## src/rtl/ecsu_dwell.sv

```systemverilog
// Environmental condition supervision unit with dwell-filtered alert levels,
// latched emergency and a saturating severe-entry counter.
module ecsu_dwell #(
    parameter int WIND_W       = 6,
    parameter int TEMP_W       = 8,
    parameter int WIND_CAUTION = 10,
    parameter int WIND_SEVERE  = 15,
    parameter int WIND_EMERG   = 20,
    parameter int TEMP_SEVERE  = 35,
    parameter int TEMP_EMERG   = 40,
    parameter int UP_DWELL     = 2,
    parameter int DOWN_DWELL   = 4,
    parameter int CNT_W        = 8
) (
    input  logic              CLK,
    input  logic              RST,
    input  logic              thunderstorm,
    input  logic [WIND_W-1:0] wind,
    input  logic [1:0]        visibility,
    input  logic [TEMP_W-1:0] temperature,
    input  logic              ack_emergency,
    output logic              severe_weather,
    output logic              emergency_landing_alert,
    output logic [1:0]        ECSU_state,
    output logic [CNT_W-1:0]  severe_event_count
);

    localparam logic [1:0] S_CLEAR = 2'b00;
    localparam logic [1:0] S_CAUT  = 2'b01;
    localparam logic [1:0] S_HIGH  = 2'b10;
    localparam logic [1:0] S_EMERG = 2'b11;

    localparam int MAXD = (UP_DWELL > DOWN_DWELL) ? UP_DWELL : DOWN_DWELL;
    localparam int DW   = (MAXD < 2) ? 1 : $clog2(MAXD + 1);

    localparam logic [DW-1:0] L_UP  = DW'(UP_DWELL);
    localparam logic [DW-1:0] L_DN  = DW'(DOWN_DWELL);
    localparam logic [DW-1:0] L_ONE = DW'(1);

    localparam logic [WIND_W-1:0] L_WC = WIND_W'(WIND_CAUTION);
    localparam logic [WIND_W-1:0] L_WS = WIND_W'(WIND_SEVERE);
    localparam logic [WIND_W-1:0] L_WE = WIND_W'(WIND_EMERG);

    localparam logic signed [TEMP_W-1:0] L_TS  = TEMP_W'(TEMP_SEVERE);
    localparam logic signed [TEMP_W-1:0] L_TSN = TEMP_W'(-TEMP_SEVERE);
    localparam logic signed [TEMP_W-1:0] L_TE  = TEMP_W'(TEMP_EMERG);
    localparam logic signed [TEMP_W-1:0] L_TEN = TEMP_W'(-TEMP_EMERG);

    logic [1:0]        r_state;
    logic [DW-1:0]     r_cnt;
    logic              r_dir;
    logic              r_sev;
    logic              r_alert;
    logic [CNT_W-1:0]  r_events;

    logic signed [TEMP_W-1:0] w_temp;
    logic              w_emerg;
    logic              w_severe;
    logic              w_caution;
    logic [1:0]        w_tgt;
    logic [1:0]        w_nstate;
    logic [DW-1:0]     w_ncnt;
    logic              w_ndir;
    logic [DW-1:0]     w_run;
    logic              w_entry;

    assign w_temp = temperature;

    always_comb begin
        w_emerg   = (wind > L_WE) | (w_temp > L_TE) | (w_temp < L_TEN);
        w_severe  = w_emerg | thunderstorm | (wind > L_WS)
                  | (w_temp > L_TS) | (w_temp < L_TSN)
                  | (visibility == 2'b11);
        w_caution = (wind > L_WC) | (visibility == 2'b01)
                  | (visibility == 2'b10);
        if (w_emerg)        w_tgt = S_EMERG;
        else if (w_severe)  w_tgt = S_HIGH;
        else if (w_caution) w_tgt = S_CAUT;
        else                w_tgt = S_CLEAR;
    end

    // r_dir: 1 = counting up, 0 = counting down; a flip restarts at one
    always_comb begin
        w_nstate = r_state;
        w_ncnt   = r_cnt;
        w_ndir   = r_dir;
        w_run    = L_ONE;
        if (r_state == S_EMERG) begin
            w_ncnt = '0;
            if (ack_emergency && (w_tgt != S_EMERG))
                w_nstate = S_HIGH;
        end else if (w_tgt == S_EMERG) begin
            w_nstate = S_EMERG;
            w_ncnt   = '0;
        end else if (w_tgt > r_state) begin
            w_ndir = 1'b1;
            w_run  = (r_dir && (r_cnt != '0)) ? r_cnt + L_ONE : L_ONE;
            if (w_run >= L_UP) begin
                w_nstate = w_tgt;
                w_ncnt   = '0;
            end else begin
                w_ncnt = w_run;
            end
        end else if (w_tgt < r_state) begin
            w_ndir = 1'b0;
            w_run  = (!r_dir && (r_cnt != '0)) ? r_cnt + L_ONE : L_ONE;
            if (w_run >= L_DN) begin
                w_nstate = r_state - 2'd1;
                w_ncnt   = '0;
            end else begin
                w_ncnt = w_run;
            end
        end else begin
            w_ncnt = '0;
        end
        w_entry = !r_state[1] && w_nstate[1];
    end

    always_ff @(posedge CLK) begin
        if (RST) begin
            r_state  <= S_CLEAR;
            r_cnt    <= '0;
            r_dir    <= 1'b0;
            r_sev    <= 1'b0;
            r_alert  <= 1'b0;
            r_events <= '0;
        end else begin
            r_state <= w_nstate;
            r_cnt   <= w_ncnt;
            r_dir   <= w_ndir;
            r_sev   <= w_severe;
            r_alert <= (w_nstate == S_EMERG);
            if (w_entry && (r_events != '1))
                r_events <= r_events + 1'b1;
        end
    end

    assign severe_weather          = r_sev;
    assign emergency_landing_alert = r_alert;
    assign ECSU_state              = r_state;
    assign severe_event_count      = r_events;

endmodule

```

## config.mk

```make
export PLATFORM = asap7
export DESIGN_NAME = ecsu_dwell
export DESIGN_NICKNAME = d
export VERILOG_FILES = /design/src/rtl/ecsu_dwell.sv
export SDC_FILE = /design/constraint.sdc
export NUM_CORES = 1
export LEC_CHECK = 0
export BUFFER_PORTS_ARGS = -buffer_cell BUFx2_ASAP7_75t_R
export CORE_ASPECT_RATIO = 0.6
export CORE_MARGIN = 1.2
export CORE_UTILIZATION = 45
export CORNER = BC
export CTS_BUF_LIST = BUFx16f_ASAP7_75t_R
export DETAILED_ROUTE_END_ITERATION = 12
export PLACE_DENSITY = 0.74
export SYNTH_ARGS = -nofsm -noshare
export SYNTH_HDL_FRONTEND = slang
export SYNTH_SLANG_ARGS = --single-unit
```

## constraint.sdc

```tcl
# times in ps, capacitances in fF
create_clock -name CLK -period 270 [get_ports CLK]
set_clock_uncertainty 15 [all_clocks]
set_input_delay 27 -clock CLK [delete_from_list [all_inputs] [get_ports CLK]]
set_output_delay 27 -clock CLK [all_outputs]
set_load 2 [all_outputs]
```

## asap7_excerpts/config.mk

```make
# From asap7/config.mk (excerpt)
# The design's config.mk overrides what is set with ?=.
export DONT_USE_CELLS          = *x1p*_ASAP7* *xp*_ASAP7*
export DONT_USE_CELLS          += SDF* ICG*
export PLACE_DENSITY ?= 0.60
export MIN_ROUTING_LAYER       ?= M2
export MIN_CLK_ROUTING_LAYER   ?= M4
export MAX_ROUTING_LAYER       ?= M7
```

## asap7_excerpts/tech.lef

```lef
# From asap7/lef/asap7_tech_1x_201209.lef (excerpt)
LAYER M2
  TYPE ROUTING ;
  DIRECTION HORIZONTAL ;
  WIDTH 0.018 ;
  PITCH 0.045 0.036 ;
END M2
LAYER M3
  TYPE ROUTING ;
  DIRECTION VERTICAL ;
  PITCH 0.036 ;
  WIDTH 0.018 ;
END M3
LAYER M4
  TYPE ROUTING ;
  DIRECTION HORIZONTAL ;
  PITCH 0.048 ;
  WIDTH 0.024 ;
END M4
LAYER M5
  TYPE ROUTING ;
  DIRECTION VERTICAL ;
  PITCH 0.048 ;
  WIDTH 0.024 ;
END M5
LAYER M6
  TYPE ROUTING ;
  DIRECTION HORIZONTAL ;
  PITCH 0.064 ;
  WIDTH 0.032 ;
END M6
LAYER M7
  TYPE ROUTING ;
  DIRECTION VERTICAL ;
  PITCH 0.064 ;
  WIDTH 0.032 ;
  TYPE ROUTING ;
  DIRECTION VERTICAL ;
END M7
# From asap7/lef/asap7sc7p5t_28_R_1x_220121a.lef (excerpt)
SITE asap7sc7p5t
  CLASS CORE ;
  SIZE 0.054 BY 0.270 ;
END asap7sc7p5t
```

## asap7_excerpts/setRC.tcl

```tcl
# From asap7/setRC.tcl (excerpt)
# Resistance in kohm and capacitance in fF, per um of wire. Final timing uses extracted values instead.
set_layer_rc -layer M2 -resistance 4.62311E-02 -capacitance 1.84542E-01
set_layer_rc -layer M3 -resistance 3.63251E-02 -capacitance 1.53955E-01
set_layer_rc -layer M4 -resistance 2.03083E-02 -capacitance 1.89434E-01
set_layer_rc -layer M5 -resistance 1.93005E-02 -capacitance 1.71593E-01
set_layer_rc -layer M6 -resistance 1.18619E-02 -capacitance 1.76146E-01
set_layer_rc -layer M7 -resistance 1.25311E-02 -capacitance 1.47030E-01
set_wire_rc -signal -resistance 3.23151E-02 -capacitance 1.73323E-01
set_wire_rc -clock -resistance 5.13971E-02 -capacitance 1.44549E-01
```

## asap7_excerpts/cells.lib

```liberty
/* Parts of the Liberty data used for synthesis and timing (excerpt, values as in the source).
   Cells: for some kinds of gate, the type with the most instances after synthesis (run 1). It also
   covers part of the worst setup path after layout (run 1). Some of that path's arcs have their
   delay table, with only the index points near the path's slews and loads. Units and nominal
   conditions, the same in each file, are given once. Other cells, attributes and tables are
   omitted. */
/* asap7/lib/NLDM/asap7sc7p5t_AO_RVT_FF_nldm_211120.lib.gz */
library (asap7sc7p5t_AO_RVT_FF_nldm_211120) {
  delay_model : table_lookup;
  capacitive_load_unit (1,ff);
  leakage_power_unit : "1pW";
  time_unit : "1ps";
  voltage_unit : "1V";
  nom_temperature : 0;
  nom_voltage : 0.77;
  operating_conditions (PVT_0P77V_0C) {
    process : 1;
    temperature : 0;
    voltage : 0.77;
  }
  lu_table_template (delay_template_7x7_x1) {
    variable_1 : input_net_transition;
    variable_2 : total_output_net_capacitance;
  }
  cell (AO21x1_ASAP7_75t_R) {
    area : 0.08748;
    pin (Y) {
      direction : output;
      function : "(A1 * A2) + (B)";
      max_capacitance : 46.08;
      timing () {
        related_pin : "A2";
        timing_sense : positive_unate;
        timing_type : combinational;
        cell_rise (delay_template_7x7_x1) {
          index_1 ("5, 10, 20");
          index_2 ("1.44, 2.88, 5.76");
          values ( \
            "14.6609, 18.7278, 26.4243", \
            "16.0403, 20.1113, 27.8128", \
            "18.2661, 22.3658, 30.0145" \
          );
        }
      }
    }
    pin (A1) {
      direction : input;
      capacitance : 0.620008;
    }
    pin (A2) {
      direction : input;
      capacitance : 0.634173;
    }
    pin (B) {
      direction : input;
      capacitance : 0.634463;
    }
  }
}
/* asap7/lib/NLDM/asap7sc7p5t_INVBUF_RVT_FF_nldm_220122.lib.gz */
library (asap7sc7p5t_INVBUF_RVT_FF_nldm_211120) {
  lu_table_template (delay_template_7x7_x1) {
    variable_1 : input_net_transition;
    variable_2 : total_output_net_capacitance;
  }
  cell (INVx1_ASAP7_75t_R) {
    area : 0.04374;
    leakage_power () {
      value : 32.6162;
    }
    pin (Y) {
      direction : output;
      function : "!A";
      max_capacitance : 46.08;
      timing () {
        related_pin : "A";
        timing_sense : negative_unate;
        timing_type : combinational;
        cell_rise (delay_template_7x7_x1) {
          index_1 ("10, 20");
          index_2 ("0.72, 1.44");
          values ( \
            "6.61307, 8.77241", \
            "8.68634, 11.5546" \
          );
        }
      }
    }
    pin (A) {
      direction : input;
      capacitance : 0.683716;
    }
  }
}
/* asap7/lib/NLDM/asap7sc7p5t_OA_RVT_FF_nldm_211120.lib.gz */
library (asap7sc7p5t_OA_RVT_FF_nldm_211120) {
  lu_table_template (delay_template_7x7_x1) {
    variable_1 : input_net_transition;
    variable_2 : total_output_net_capacitance;
  }
  cell (OA21x2_ASAP7_75t_R) {
    area : 0.10206;
    leakage_power () {
      value : 118.393;
    }
    pin (Y) {
      direction : output;
      function : "(A1 * B) + (A2 * B)";
      max_capacitance : 92.16;
    }
    pin (A1) {
      direction : input;
      capacitance : 0.618357;
    }
    pin (A2) {
      direction : input;
      capacitance : 0.64849;
    }
    pin (B) {
      direction : input;
      capacitance : 0.636321;
    }
  }
  cell (OA31x2_ASAP7_75t_R) {
    area : 0.2187;
    pin (Y) {
      direction : output;
      function : "(A1 * B1) + (A2 * B1) + (A3 * B1)";
      max_capacitance : 92.16;
      timing () {
        related_pin : "A3";
        timing_sense : positive_unate;
        timing_type : combinational;
        cell_rise (delay_template_7x7_x1) {
          index_1 ("10, 20, 40");
          index_2 ("1.44, 2.88, 5.76");
          values ( \
            "19.6394, 22.3431, 26.8892", \
            "22.4587, 25.1474, 29.6834", \
            "26.8276, 29.5638, 34.2378" \
          );
        }
      }
    }
    pin (A1) {
      direction : input;
      capacitance : 0.976859;
    }
    pin (A2) {
      direction : input;
      capacitance : 0.981166;
    }
    pin (A3) {
      direction : input;
      capacitance : 1.15869;
    }
    pin (B1) {
      direction : input;
      capacitance : 0.556164;
    }
  }
}
/* asap7/lib/NLDM/asap7sc7p5t_SIMPLE_RVT_FF_nldm_211120.lib.gz */
library (asap7sc7p5t_SIMPLE_RVT_FF_nldm_250407) {
  lu_table_template (delay_template_7x7) {
    variable_1 : input_net_transition;
    variable_2 : total_output_net_capacitance;
  }
  cell (OR4x1_ASAP7_75t_R) {
    area : 0.10206;
    pin (Y) {
      direction : output;
      function : "(A) + (B) + (C) + (D)";
      max_capacitance : 46.08;
      timing () {
        related_pin : "A";
        timing_sense : positive_unate;
        timing_type : combinational;
        cell_fall (delay_template_7x7) {
          index_1 ("20, 40, 80");
          index_2 ("2.88, 5.76");
          values ( \
            "33.0125, 40.9382", \
            "38.0753, 46.0905", \
            "45.3613, 53.4889" \
          );
        }
      }
    }
    pin (A) {
      direction : input;
      capacitance : 0.65693;
    }
    pin (B) {
      direction : input;
      capacitance : 0.613645;
    }
    pin (C) {
      direction : input;
      capacitance : 0.612334;
    }
    pin (D) {
      direction : input;
      capacitance : 0.630443;
    }
  }
}
/* asap7/lib/NLDM/asap7sc7p5t_SEQ_RVT_FF_nldm_220123.lib */
library (asap7sc7p5t_SEQ_RVT_FF_nldm_220123) {
  cell (DFFHQNx1_ASAP7_75t_R) {
    area : 0.2916;
    leakage_power () {
      value : 150.698;
    }
    pin (QN) {
      direction : output;
      function : "IQN";
      max_capacitance : 46.08;
    }
    pin (CLK) {
      direction : input;
      capacitance : 0.52201;
    }
    pin (D) {
      direction : input;
      capacitance : 0.62135;
    }
    ff (IQN,IQNN) {
      clocked_on : "CLK";
      next_state : "!D";
    }
  }
}
```

# After elaboration in Yosys (flattened, before gate mapping)
# Index checks and enable logic that the tools add are counted.
word_totals:
  regBits: 16
  latch_bits: 0
  ram_bits: 0
  rom_bits: 0
  wordCells: 68
  n_memories: 0
classes:
  add_sub_neg: 3
  n_mul: 0
  n_div: 0
  n_lt_le_gt_ge: 11
  n_eq_ne: 8
  shift: 0
  mux: 18
  bitwise_logic: 11
  reduce_logical: 11
op_table:
  columns: ["op", "count"]
  rows:
  - ["2-bit two-way mux", 9]
  - ["3-bit two-way mux", 6]
  - ["8-bit by 7-bit greater-than comparator with 1-bit output, second input constant", 2]
  - ["8-bit by 7-bit less-than comparator with 1-bit output, second input constant", 2]
  - ["6-bit by 4-bit greater-than comparator with 1-bit output, second input constant", 2]
  - ["2-bit == test, second input constant", 5]
  - ["1-bit bitwise OR", 9]
  - ["8-bit by 1-bit adder with 8-bit output, second input constant", 1]
  - ["8-bit inequality test, second input constant", 1]
  - ["6-bit by 5-bit greater-than comparator with 1-bit output, second input constant", 1]
  - ["1-bit logical AND", 5]
  - ["3-bit by 1-bit adder with 3-bit output, second input constant", 1]
  - ["3-bit by 2-bit >= comparator with 1-bit output, second input constant", 1]
  - ["3-bit >= comparator, second input constant", 1]
  - ["1-bit two-way mux", 3]
  - ["3-bit AND reduction", 1]
  - ["3-bit nonzero test", 1]
  - ["3-bit OR reduction", 1]
  - ["2-bit by 1-bit == test with 1-bit output, second input constant", 1]
  - ["2-bit greater-than comparator", 1]
  - ["1-bit logical NOT", 2]
  - ["2-bit less-than comparator", 1]
  - ["2-bit inequality test, second input constant", 1]
  - ["1-bit inverter", 2]
  - ["2 further kinds", 2]

# Depth between registers and ports, before layout
# Gate-level depths: netlist (run 1).
logic_depth:
  ltp_word: 17
  mapped_depth: 8
  depth_no_buf: 6

# Worst setup path before layout (run 1)
# Ideal clock, no wire load.
synth_path:
  path_kind: "register to register"
  start: "reg r_events[1], in the netlist severe_event_count[1]"
  end: "reg r_events[5], in the netlist severe_event_count[5]"
  setup_ps: 15.1
  arrival_ps: 181.5
  required_time_ps: 239.9
  path_slack_ps: 58.4
  path_stages_with_launch: 8
  cell_sequence: "DFFHQNx1 > BUFx3 > OR4x1 > OR4x1 > INVx1 > AO21x1 > OA31x2 > OA21x2"
synth_between:
  elab_chain_cells: 2
synth_rtl:
  columns: ["element", "line", "source"]
  rows:
  - ["start: declaration", "54", "logic [CNT_W-1:0] r_events;"]
  - ["start signal: assignment", "134", "r_events <= r_events + 1'b1;"]
  - ["branches (longest 2 deep; another with 8-bit by 1-bit adder with 8-bit output)", null, null]
# Several ways; the timed one is not identified.
# A chain may end at the register's enable or synchronous reset.

# Worst setup path in the final report (run 1)
layout_path:
  start: "reg r_events[0], in the netlist severe_event_count[0]"
  end: "reg r_events[5], in the netlist severe_event_count[5]"
# Same word-level chain as after synthesis.

# The excerpt's cells in the synthesized netlist (run 1)
synth_cell_usage:
  columns: ["cell_type", "count", "area_um2"]
  rows:
  - ["INVx1", 22, 0.962]
  - ["DFFHQNx1", 15, 4.374]
  - ["OA21x2", 13, 1.327]
  - ["AO21x1", 12, 1.050]
  - ["OR4x1", 8, 0.816]
  - ["OA31x2", 2, 0.437]
  - ["types not in the excerpt (27)", 72, 7.786]
  - ["all cells", 144, 16.752]

# Worst setup path after layout (run 1), arc by arc
# Extracted parasitics: loads include the wires, and delays are computed at the effective capacitance, not at the whole load.
layout_launch:
  path_kind: "register to register"
  launch_clk_at_ps: 27.9
layout_arcs:
  columns: ["cell_type", "arc", "edges", "wire_delay_in_ps", "input_slew_ps", "fanout", "load_cap_fF", "cell_delay_ps", "out_arrival_ps"]
  rows:
  - ["DFFHQNx1", "CLK->QN", "rise->fall", 0.0, 7.1, 6, 5.24, 49.1, 77.0]
  - ["OR4x1", "A->Y", "fall->fall", 0.3, 37.6, 4, 3.42, 38.6, 115.9]
  - ["OR4x1", "D->Y", "fall->fall", 0.9, 25.1, 3, 2.19, 33.7, 150.5]
  - ["INVx1", "A->Y", "fall->rise", 0.1, 18.2, 2, 1.30, 10.5, 161.1]
  - ["AO21x1", "A2->Y", "rise->rise", 0.0, 12.6, 5, 4.20, 24.0, 185.2]
  - ["OA31x2", "A3->Y", "rise->rise", 0.5, 28.8, 1, 0.71, 23.0, 208.6]
  - ["OA21x2", "A1->Y", "rise->rise", 0.1, 7.8, 1, 0.69, 15.3, 224.0]
layout_path_end:
  arrival_ps: 224.0
  required_time_ps: 274.0
  path_slack_ps: 50.0

==> results of run 1 <==
-- logic make-up (layout without fill, tap and decap cells) --
family | Yosys count | after routing | share of synthesized area (%)
flops | 15 | 15 | 26.1
compound gates | 46 | 46 | 32.6
buf+inv | 28 | 60 | 9.31
xor+xnor | 1 | 1 | 0.957
simple gates | 54 | 54 | 31.0
-- registers in the layout (all words and copies together) (netlist names) --
| register | flops |
|---|---|
| r_dir | 1 |
| severe_event_count | 8 |
| severe_weather | 1 |
| ECSU_state | 2 |
| r_cnt | 2 |
| emergency_landing_alert | 1 |
-- critical path, stage by stage, from the launching register on --
cell and delay (ps):
DFFHQNx1 49, OR4x1 39, OR4x1 34, INVx1 10
AO21x1 24, OA31x2 23, OA21x2 15
-- power by group --
group	leakage, nW	switching, mW	internal (mW)
logic	9.11	0.0267	0.0233
registers	2.41	0.00357	0.0880
clock network	1.01	0.0374	0.102
total	12.5	0.0677	0.214
-- layout make-up --
cell class / count / area [um2]
tap: 32 / 0.933
sequential: 15 / 4.37
clock buffer: 3 / 0.962
multi-input combinational: 101 / 10.8
inverter: 22 / 0.962
timing repair buffer: 34 / 2.51
fill: 176 / 13.2
clock inverter: 1 / 0.0583
-- layer usage --
layer / vias up / track usage [%] / wire [um]
M1: 590 / - / -
M2: 749 / 15.5 / 156
M3: 97 / 10.8 / 153
M4: 33 / 2.27 / 33
M5: 0 / 3.08 / 25
M6: 0 / 0 / 0
M7: - / 0 / 0
-- timing repair --
action	in CTS	in global routing
setup buffers	0	0
hold endpoints to repair	1	0
hold buffers	1	0
-- worst min-delay path by stage --
stage             to  from  slack, ps  cells past startpoint
2_1_floorplan  r_dir   RST          9                      1
3_3_place_gp   r_dir   RST         30                      2
5_1_grt        r_dir   RST         12                      3
4_1_cts        r_dir   RST         11                      3
3_5_place_dp   r_dir   RST         29                      2
6_report       r_dir   RST         11                      3
-- metrics by stage --
step	total power, mW	setup WS, ps
finish	0.281	50.0
global route	0.289	44.4
CTS	0.282	52.0
detailed placement	0.142	37.4
global placement	0.142	41.8
floorplan	0.127	58.4
-- synth_stat cells --
library cell / n
AND2x2: 7
AND3x1: 4
AND4x1: 3
AND4x2: 1
AND5x1: 6
AO211x2: 1
AO21x1: 12
AO21x2: 1
AO221x1: 1
AO22x1: 1
AO31x2: 1
AO32x1: 1
AOI211x1: 1
AOI21x1: 4
AOI221x1: 1
AOI22x1: 1
BUFx2: 3
BUFx3: 1
BUFx6f: 2
DFFHQNx1: 15
INVx1: 22
NAND2x1: 3
NOR2x1: 8
NOR3x1: 1
OA211x2: 4
OA21x2: 13
OA31x2: 2
OAI21x1: 2
OR2x2: 2
OR3x1: 10
OR4x1: 8
OR5x1: 1
XOR2x2: 1
==> impl_metrics.ini, run 1 <==
[synth]
netlist_area_um2 = 16.8
ys_top_cells_by_area = DFFHQNx1, OA21x2, AO21x1
synth_cells = 144
yosysWarnings = 1
avgSynthCellArea_um2 = 0.116
ys_ff_latch = 15
synth_top_cell_area_share_pct = 26.1
yosysUniqueCellTypes = 33
yosys.area.top_type = DFFHQNx1
synth_nets = 164
yosysSeqAreaShare_pct = 26.1

[place]
routabilityCongestion = 0.618
hpwl_um = 300
dp_cells = 203
dpl_cell_area_um2 = 19.5
port_buffers = 31

[die]
num_rows = 16
die_h_um = 7.13
fp.dieW_um = 10.3
start_util_pct = 49.5
coreArea_um2 = 33.8
dieArea_um2 = 73.2
io_pins = 32

[clocking]
clk_latency_ps = 28
root_buffer = BUFx16f
clock-sinks = 15
clkTransAtPathRegs_ps = 7
tritoncts = done
postCtsResizedCells = 0
cts_max_path_buffers = 2
cts_inserted_buffers = 3
cts-htree-levels = 1

[finish]
final_cell_mix = BUFx2, INVx1, DFFHQNx1, OA21x2, AO21x1
layout_commonest_cell = BUFx2
nNetsFinal = 197
utilization_pct = 60.9
fin_cells = 208
diodes = 0
fin_area_um2 = 20.6
area_growth_pct = 23.1
drive_gt1_share_pct = 40.3

[timing]
post-route-period-util_pct = 81.5
fmax_mhz = 4550
finalMaxSlewViolations = 0
setup_viol = 0
holdWs_ps = 11.4
min_period_ps = 220
worst_slew_pin_slew_ps = 64.2
rsz0062_at_grt = no
fin_tns_setup_ps = 0
relSlewSlack_pct = 79.9
hold_viol = 0

[drt]
routed_wl_um = 369
ant_nets = 0
vias = 1469
viasPerCell = 7.06
drtPass1Iterations = 4
drcViolationCount = 0
routedWlPerCell_um = 1.77
first_iter_violations = 37

[critical_path]
r2r_start = severe_event_count[0]
arrival_ps = 224
cp.required_ps = 274
crit_fanout = 6
worstSetupPathType = reg -> reg
reg2regPathDepth = 6
regToRegSetupSlack_ps = 50
crit_start = severe_event_count[0]
crit_path_end = severe_event_count[5]
reg2reg_to = severe_event_count[5]
worstSetupEndpointType = flop
start_kind = flop

[grt]
grt_util_all_layers_pct = 6.47
grt.overflow.total = 0
grt_pass1_wl_um = 618
grt_pass1_vias = 1400
grt_max_degree = 14

[outcome]
outcome = finished, final reports clean

[power_and_ir_drop]
powerDensity_nw_per_um2 = 13600
p_leak_nw = 12.5
peakVddDrop_uv = 5460

[flow_run]
drv_cap = 0

[min_path]
hold_class = in -> reg
Power figures use the tool's default switching activity.
==> run 2, diff against run 1 <==
- PLACE_DENSITY: 0.74 -> 0.77
- clock period: 270 -> 180 ps (I/O delays scaled with it)
==> impl_metrics.ini, run 2 (same netlist as run 1, synthesis figures left out) <==
[outcome]
outcome = finished with violations
violations = negative setup slack

[place]
dp_cells = 229
dpl_worst_slack_ps = -26.4
dpl_cell_area_um2 = 22.0
routabilityCongestion = 0.547
hpwl_um = 336
port_buffers = 31

[critical_path]
start_kind = flop
cp.required_ps = 182
worstSetupEndpointType = flop
worstSetupPathType = reg -> reg
crit_fanout = 5
arrival_ps = 194

[clocking]
root_buffer = BUFx16f
cts_inserted_buffers = 3
cts_max_path_buffers = 2
clk_latency_ps = 28
clock-sinks = 15
cts-htree-levels = 1
clkTransAtPathRegs_ps = 7
tritoncts = done

[power_and_ir_drop]
powerDensity_nw_per_um2 = 18800
finalPower_mw = 0.438
peakVddDrop_uv = 7740
p_leak_nw = 15.6

[timing]
finalWorstSetupSlack_ps = -11.8
min_period_ps = 192
worst_slew_pin_slew_ps = 48.4
hold_viol = 0
rsz0062_at_grt = yes
finalMaxSlewViolations = 0
post-route-period-util_pct = 107
relSlewSlack_pct = 84.9
fmax_mhz = 5210
holdWs_ps = 3.52
setup_viol = 7

[drt]
vias = 1618
viasPerCell = 6.86
first_iter_violations = 17
routedWlPerCell_um = 1.77
drcViolationCount = 0
routed_wl_um = 417
ant_nets = 0
drtPass1Iterations = 3

[finish]
diodes = 0
drive_gt1_share_pct = 50.0
fin_area_um2 = 23.2
fin_cells = 236
layout_commonest_cell = BUFx2
area_growth_pct = 38.6
final_cell_mix = BUFx2, BUFx3, INVx1, DFFHQNx1, OA21x2
largest_register_ffs = 8
nNetsFinal = 225

[grt]
grt.m3_usage_pct = 13.0
grt_pass1_vias = 1537
grt_util_all_layers_pct = 7.25
m2_usage_pct = 16.6
busiest_layer = M2
grt_pass1_wl_um = 690
grt.overflow.total = 0
grt_use_m4_pct = 3.24
grt_max_degree = 10

[die]
start_util_pct = 49.5
io_pins = 32
coreArea_um2 = 33.8
dieArea_um2 = 73.2
fp.dieW_um = 10.3
num_rows = 16
die_h_um = 7.13

[min_path]
hold_class = in -> reg

[flow_run]
drv_cap = 0
[run 2: cell types whose count changed in the layout (fill, tap and decap cells not counted), sizes merged]
cell and change:
BUF +28
[run 2: final cells by class]
type	count	area, um2
multi-input cells	101	10.8
fillers	170	10.6
repair buffers	62	5.07
flip-flops and latches	15	4.37
inverters	22	0.991
clock buffers	3	0.962
well taps	32	0.933
clock inverters	1	0.0583
[run 2: power breakdown]
| group | leakage [nW] | switching, mW | internal (mW) |
|---|---|---|---|
| Sequential | 2.41 | 0.00351 | 0.132 |
| Clock | 1.01 | 0.0549 | 0.154 |
| Combinational | 12.2 | 0.0462 | 0.0475 |
[run 2: metal layers]
layer	vias to the layer above	wire, um
M7	-	0
M6	0	0
M5	0	17
M4	21	49
M3	105	181
M2	846	169
M1	646	-
[run 2: final timing paths]
path / start / end / slack (ps) / depth (start not counted)
max: severe_event_count[1] / severe_event_count[3] / -12 / 6
max reg2reg: severe_event_count[1] / severe_event_count[3] / -12 / 6
min: RST / r_dir / 4 / 3
min reg2reg: severe_event_count[7] / severe_event_count[7] / 38 / 2
[run 2: stage by stage]
step | setup TNS (ps) | util [%]
2_1_floorplan | -163 | -
3_3_place_gp | -236 | 64.9
3_5_place_dp | -259 | 64.9
4_1_cts | -58.7 | 68.7
5_1_grt | -95.2 | 68.7
6_report | -58.8 | 68.7
[run 2: worst max-delay path: stages (launching register included)]
cell and delay [ps]:
DFFHQNx1 37, OR4x1 32, OR4x1 30, INVx1 10, AO21x2 21, OR3x1 16, AND3x1 19
[run 2: what timing repair did]
| item | in CTS | in global routing |
|---|---|---|
| endpoints found under the hold margin | 1 | 0 |
| hold buffers | 1 | 0 |
| endpoints found under the setup margin | 7 | 7 |
| pin swaps | 8 | 4 |
| resized for setup | 0 | 0 |
| setup buffers | 2 | 0 |
| gates cloned | 0 | 0 |
==> run 3, diff against run 2 <==
- ABC_AREA: default -> 1
- CTS_CLUSTER_DIAMETER: default -> 15
- PLACE_DENSITY: 0.77 -> 0.73
- clock period: 180 -> 236 ps (I/O delays scaled with it)
==> impl_metrics.ini, run 3 <==
[drt]
drcViolationCount = 0
vias = 1433
ant_nets = 0
first_iter_violations = 10
viasPerCell = 5.80
routedWlPerCell_um = 1.49
routed_wl_um = 367
drtPass1Iterations = 2

[finish]
area_growth_pct = 31.6
nNetsFinal = 234
utilization_pct = 64.4
drive_gt1_share_pct = 46.9
layout_commonest_cell = BUFx2
diodes = 0
largest_register_ffs = 8
final_cell_mix = BUFx2, INVx1, NAND2x1, BUFx3, NOR2x1

[timing]
finalMaxSlewViolations = 0
hold_viol = 0
fmax_mhz = 4440
min_period_ps = 225
setup_viol = 0
post-route-period-util_pct = 95.4
finalWorstSetupSlack_ps = 10.8
worst_slew_pin_slew_ps = 64.6
relSlewSlack_pct = 79.8
rsz0062_at_grt = no

[synth]
synthFlopType = DFFHQNx1
avgSynthCellArea_um2 = 0.114
async_flop_share_pct = 0
ys_top_cells_by_area = DFFHQNx1, NAND2x1, AOI21x1
synth_cells = 161
synth.most_common_cell = INVx1
yosysWarnings = 1
yosysSeqAreaShare_pct = 23.9
ys_ff_latch = 15
yosys.area.top_type = DFFHQNx1
synth_commonest_cells = INVx1, NAND2x1, NOR2x1
synth_top_cell_area_share_pct = 23.9
netlist_area_um2 = 18.3
yosysUniqueCellTypes = 25
synth_nets = 181

[critical_path]
arrival_ps = 228
reg2reg_to = severe_event_count[2]
regToRegSetupSlack_ps = 12
worstSetupEndpointType = flop
r2r_start = severe_event_count[0]
crit_start = temperature[5]
crit_fanout = 10
start_kind = input pin
crit_path_end = severe_event_count[1]
reg2regPathDepth = 10
cp.required_ps = 238
worstSetupPathType = in -> reg

[power_and_ir_drop]
finalPower_mw = 0.370
pwr-share-comb_pct = 27.6
powerDensity_nw_per_um2 = 15400
peakVddDrop_uv = 5840
sw_frac_of_total_pct = 27.5
power_frac_clock_pct = 43.5
p_leak_nw = 16.0
intPower_mw = 0.268
seq_power_share_pct = 28.9
p_sw_mw = 0.102

[place]
dpl_worst_slack_ps = -19.3
routabilityCongestion = 0.547
hpwl_um = 310
port_buffers = 31

[clocking]
clk_latency_ps = 28
cts-htree-levels = 1
cts_inserted_buffers = 3
tritoncts = done
cts_max_path_buffers = 2
root_buffer = BUFx16f
clkTransAtPathRegs_ps = 7
clock-sinks = 15

[grt]
grt_util_all_layers_pct = 6.03
grt_max_degree = 11
grt_pass1_vias = 1413
grt_pass1_wl_um = 600
grt.overflow.total = 0

[die]
fp.dieW_um = 10.6
io_pins = 32
die_h_um = 7.34
num_rows = 17
coreArea_um2 = 37.4
dieArea_um2 = 78.1
start_util_pct = 48.9

[outcome]
outcome = finished, final reports clean

[min_path]
hold_class = in -> reg

[flow_run]
drv_cap = 0
-- run 3: changes by cell type after synthesis, sizes merged, moves of 4 or more --
cell,previous run,this run
AND5,6,1
NOR2,8,25
OR3,10,1
INV,22,29
NAND2,3,22
AND2,7,15
OA21,13,6
OA211,4,0
AND4,4,0
AOI21,4,13
OR4,8,0
AO21,13,7
OAI21,2,11
-- run 3: power by group through the flow --
stage,sequential [mW],clock (mW),combinational [mW]
6_report,0.107,0.161,0.102
5_1_grt,0.107,0.165,0.107
4_1_cts,0.107,0.161,0.103
3_5_place_dp,0.109,0,0.102
3_3_place_gp,0.109,0,0.100
2_1_floorplan,0.108,0,0.0726
-- run 3: kinds of logic (layout without fill, tap and decap cells) --
group | after synthesis | in the layout | synth area share (%)
xor+xnor | 5 | 5 | 4.38
buf+inv | 32 | 84 | 9.08
flops | 15 | 15 | 23.9
simple gates | 70 | 70 | 38.5
compound gates | 39 | 39 | 24.2
-- run 3: critical path, cell delays in order --
cell,delay (ps)
BUFx2,18
INVx2,6
NOR2x1,12
NAND2x1,10
OAI21x1,13
NOR2x2,13
NAND2x2,14
INVx2,7
NAND2x1,10
AO31x2,24
INVx3,9
NAND2x2,10
AOI21x1,12
BUFx6f,20
AND2x4,17
NOR2x2,6
-- run 3: what timing repair did --
item / in CTS / in global routing
hold buffers: 1 / 0
setup buffers: 0 / 1
setup endpoints to repair: 0 / 3
resized for setup: 0 / 1
hold endpoints to repair: 4 / 0
-- run 3: layout make-up --
| class | instances | area, um2 |
|---|---|---|
| Sequential cell | 15 | 4.37 |
| Multi-Input combinational cell | 114 | 12.3 |
| Fill cell | 187 | 13.3 |
| Clock inverter | 1 | 0.0583 |
| Tap cell | 34 | 0.991 |
| Timing Repair Buffer | 51 | 4.05 |
| Clock buffer | 3 | 0.962 |
| Inverter | 29 | 1.37 |
-- run 3: per-layer routing --
layer	vias up	GRT usage, %	routed length [um]
M1	604	-	-
M2	737	13.7	155
M3	66	11.8	160
M4	26	2.40	29
M5	0	1.32	22
M6	0	0	0
M7	-	0	0
-- run 3: worst min-delay path by stage --
stage | start | endpoint | slack, ps | cells past startpoint
4_1_cts | ack_emergency | emergency_landing_alert | 5 | 3
6_report | ack_emergency | emergency_landing_alert | 5 | 3
3_5_place_dp | severe_event_count[7] | severe_event_count[7] | 22 | 1
2_1_floorplan | severe_event_count[7] | severe_event_count[7] | 20 | 1
3_3_place_gp | severe_event_count[7] | severe_event_count[7] | 21 | 1
5_1_grt | ack_emergency | emergency_landing_alert | 5 | 3
-- run 3: metrics by stage --
step	TNS [ps]	std cells	area [um2]	hold WS (ps)
after floorplan	0	161	18.3	20.3
after global placement	-105	241	22.9	21.3
after detailed placement	-150	241	22.9	21.6
after CTS	0	246	24.0	4.72
after global routing	0	247	24.1	4.98
final	0	247	24.1	5.25
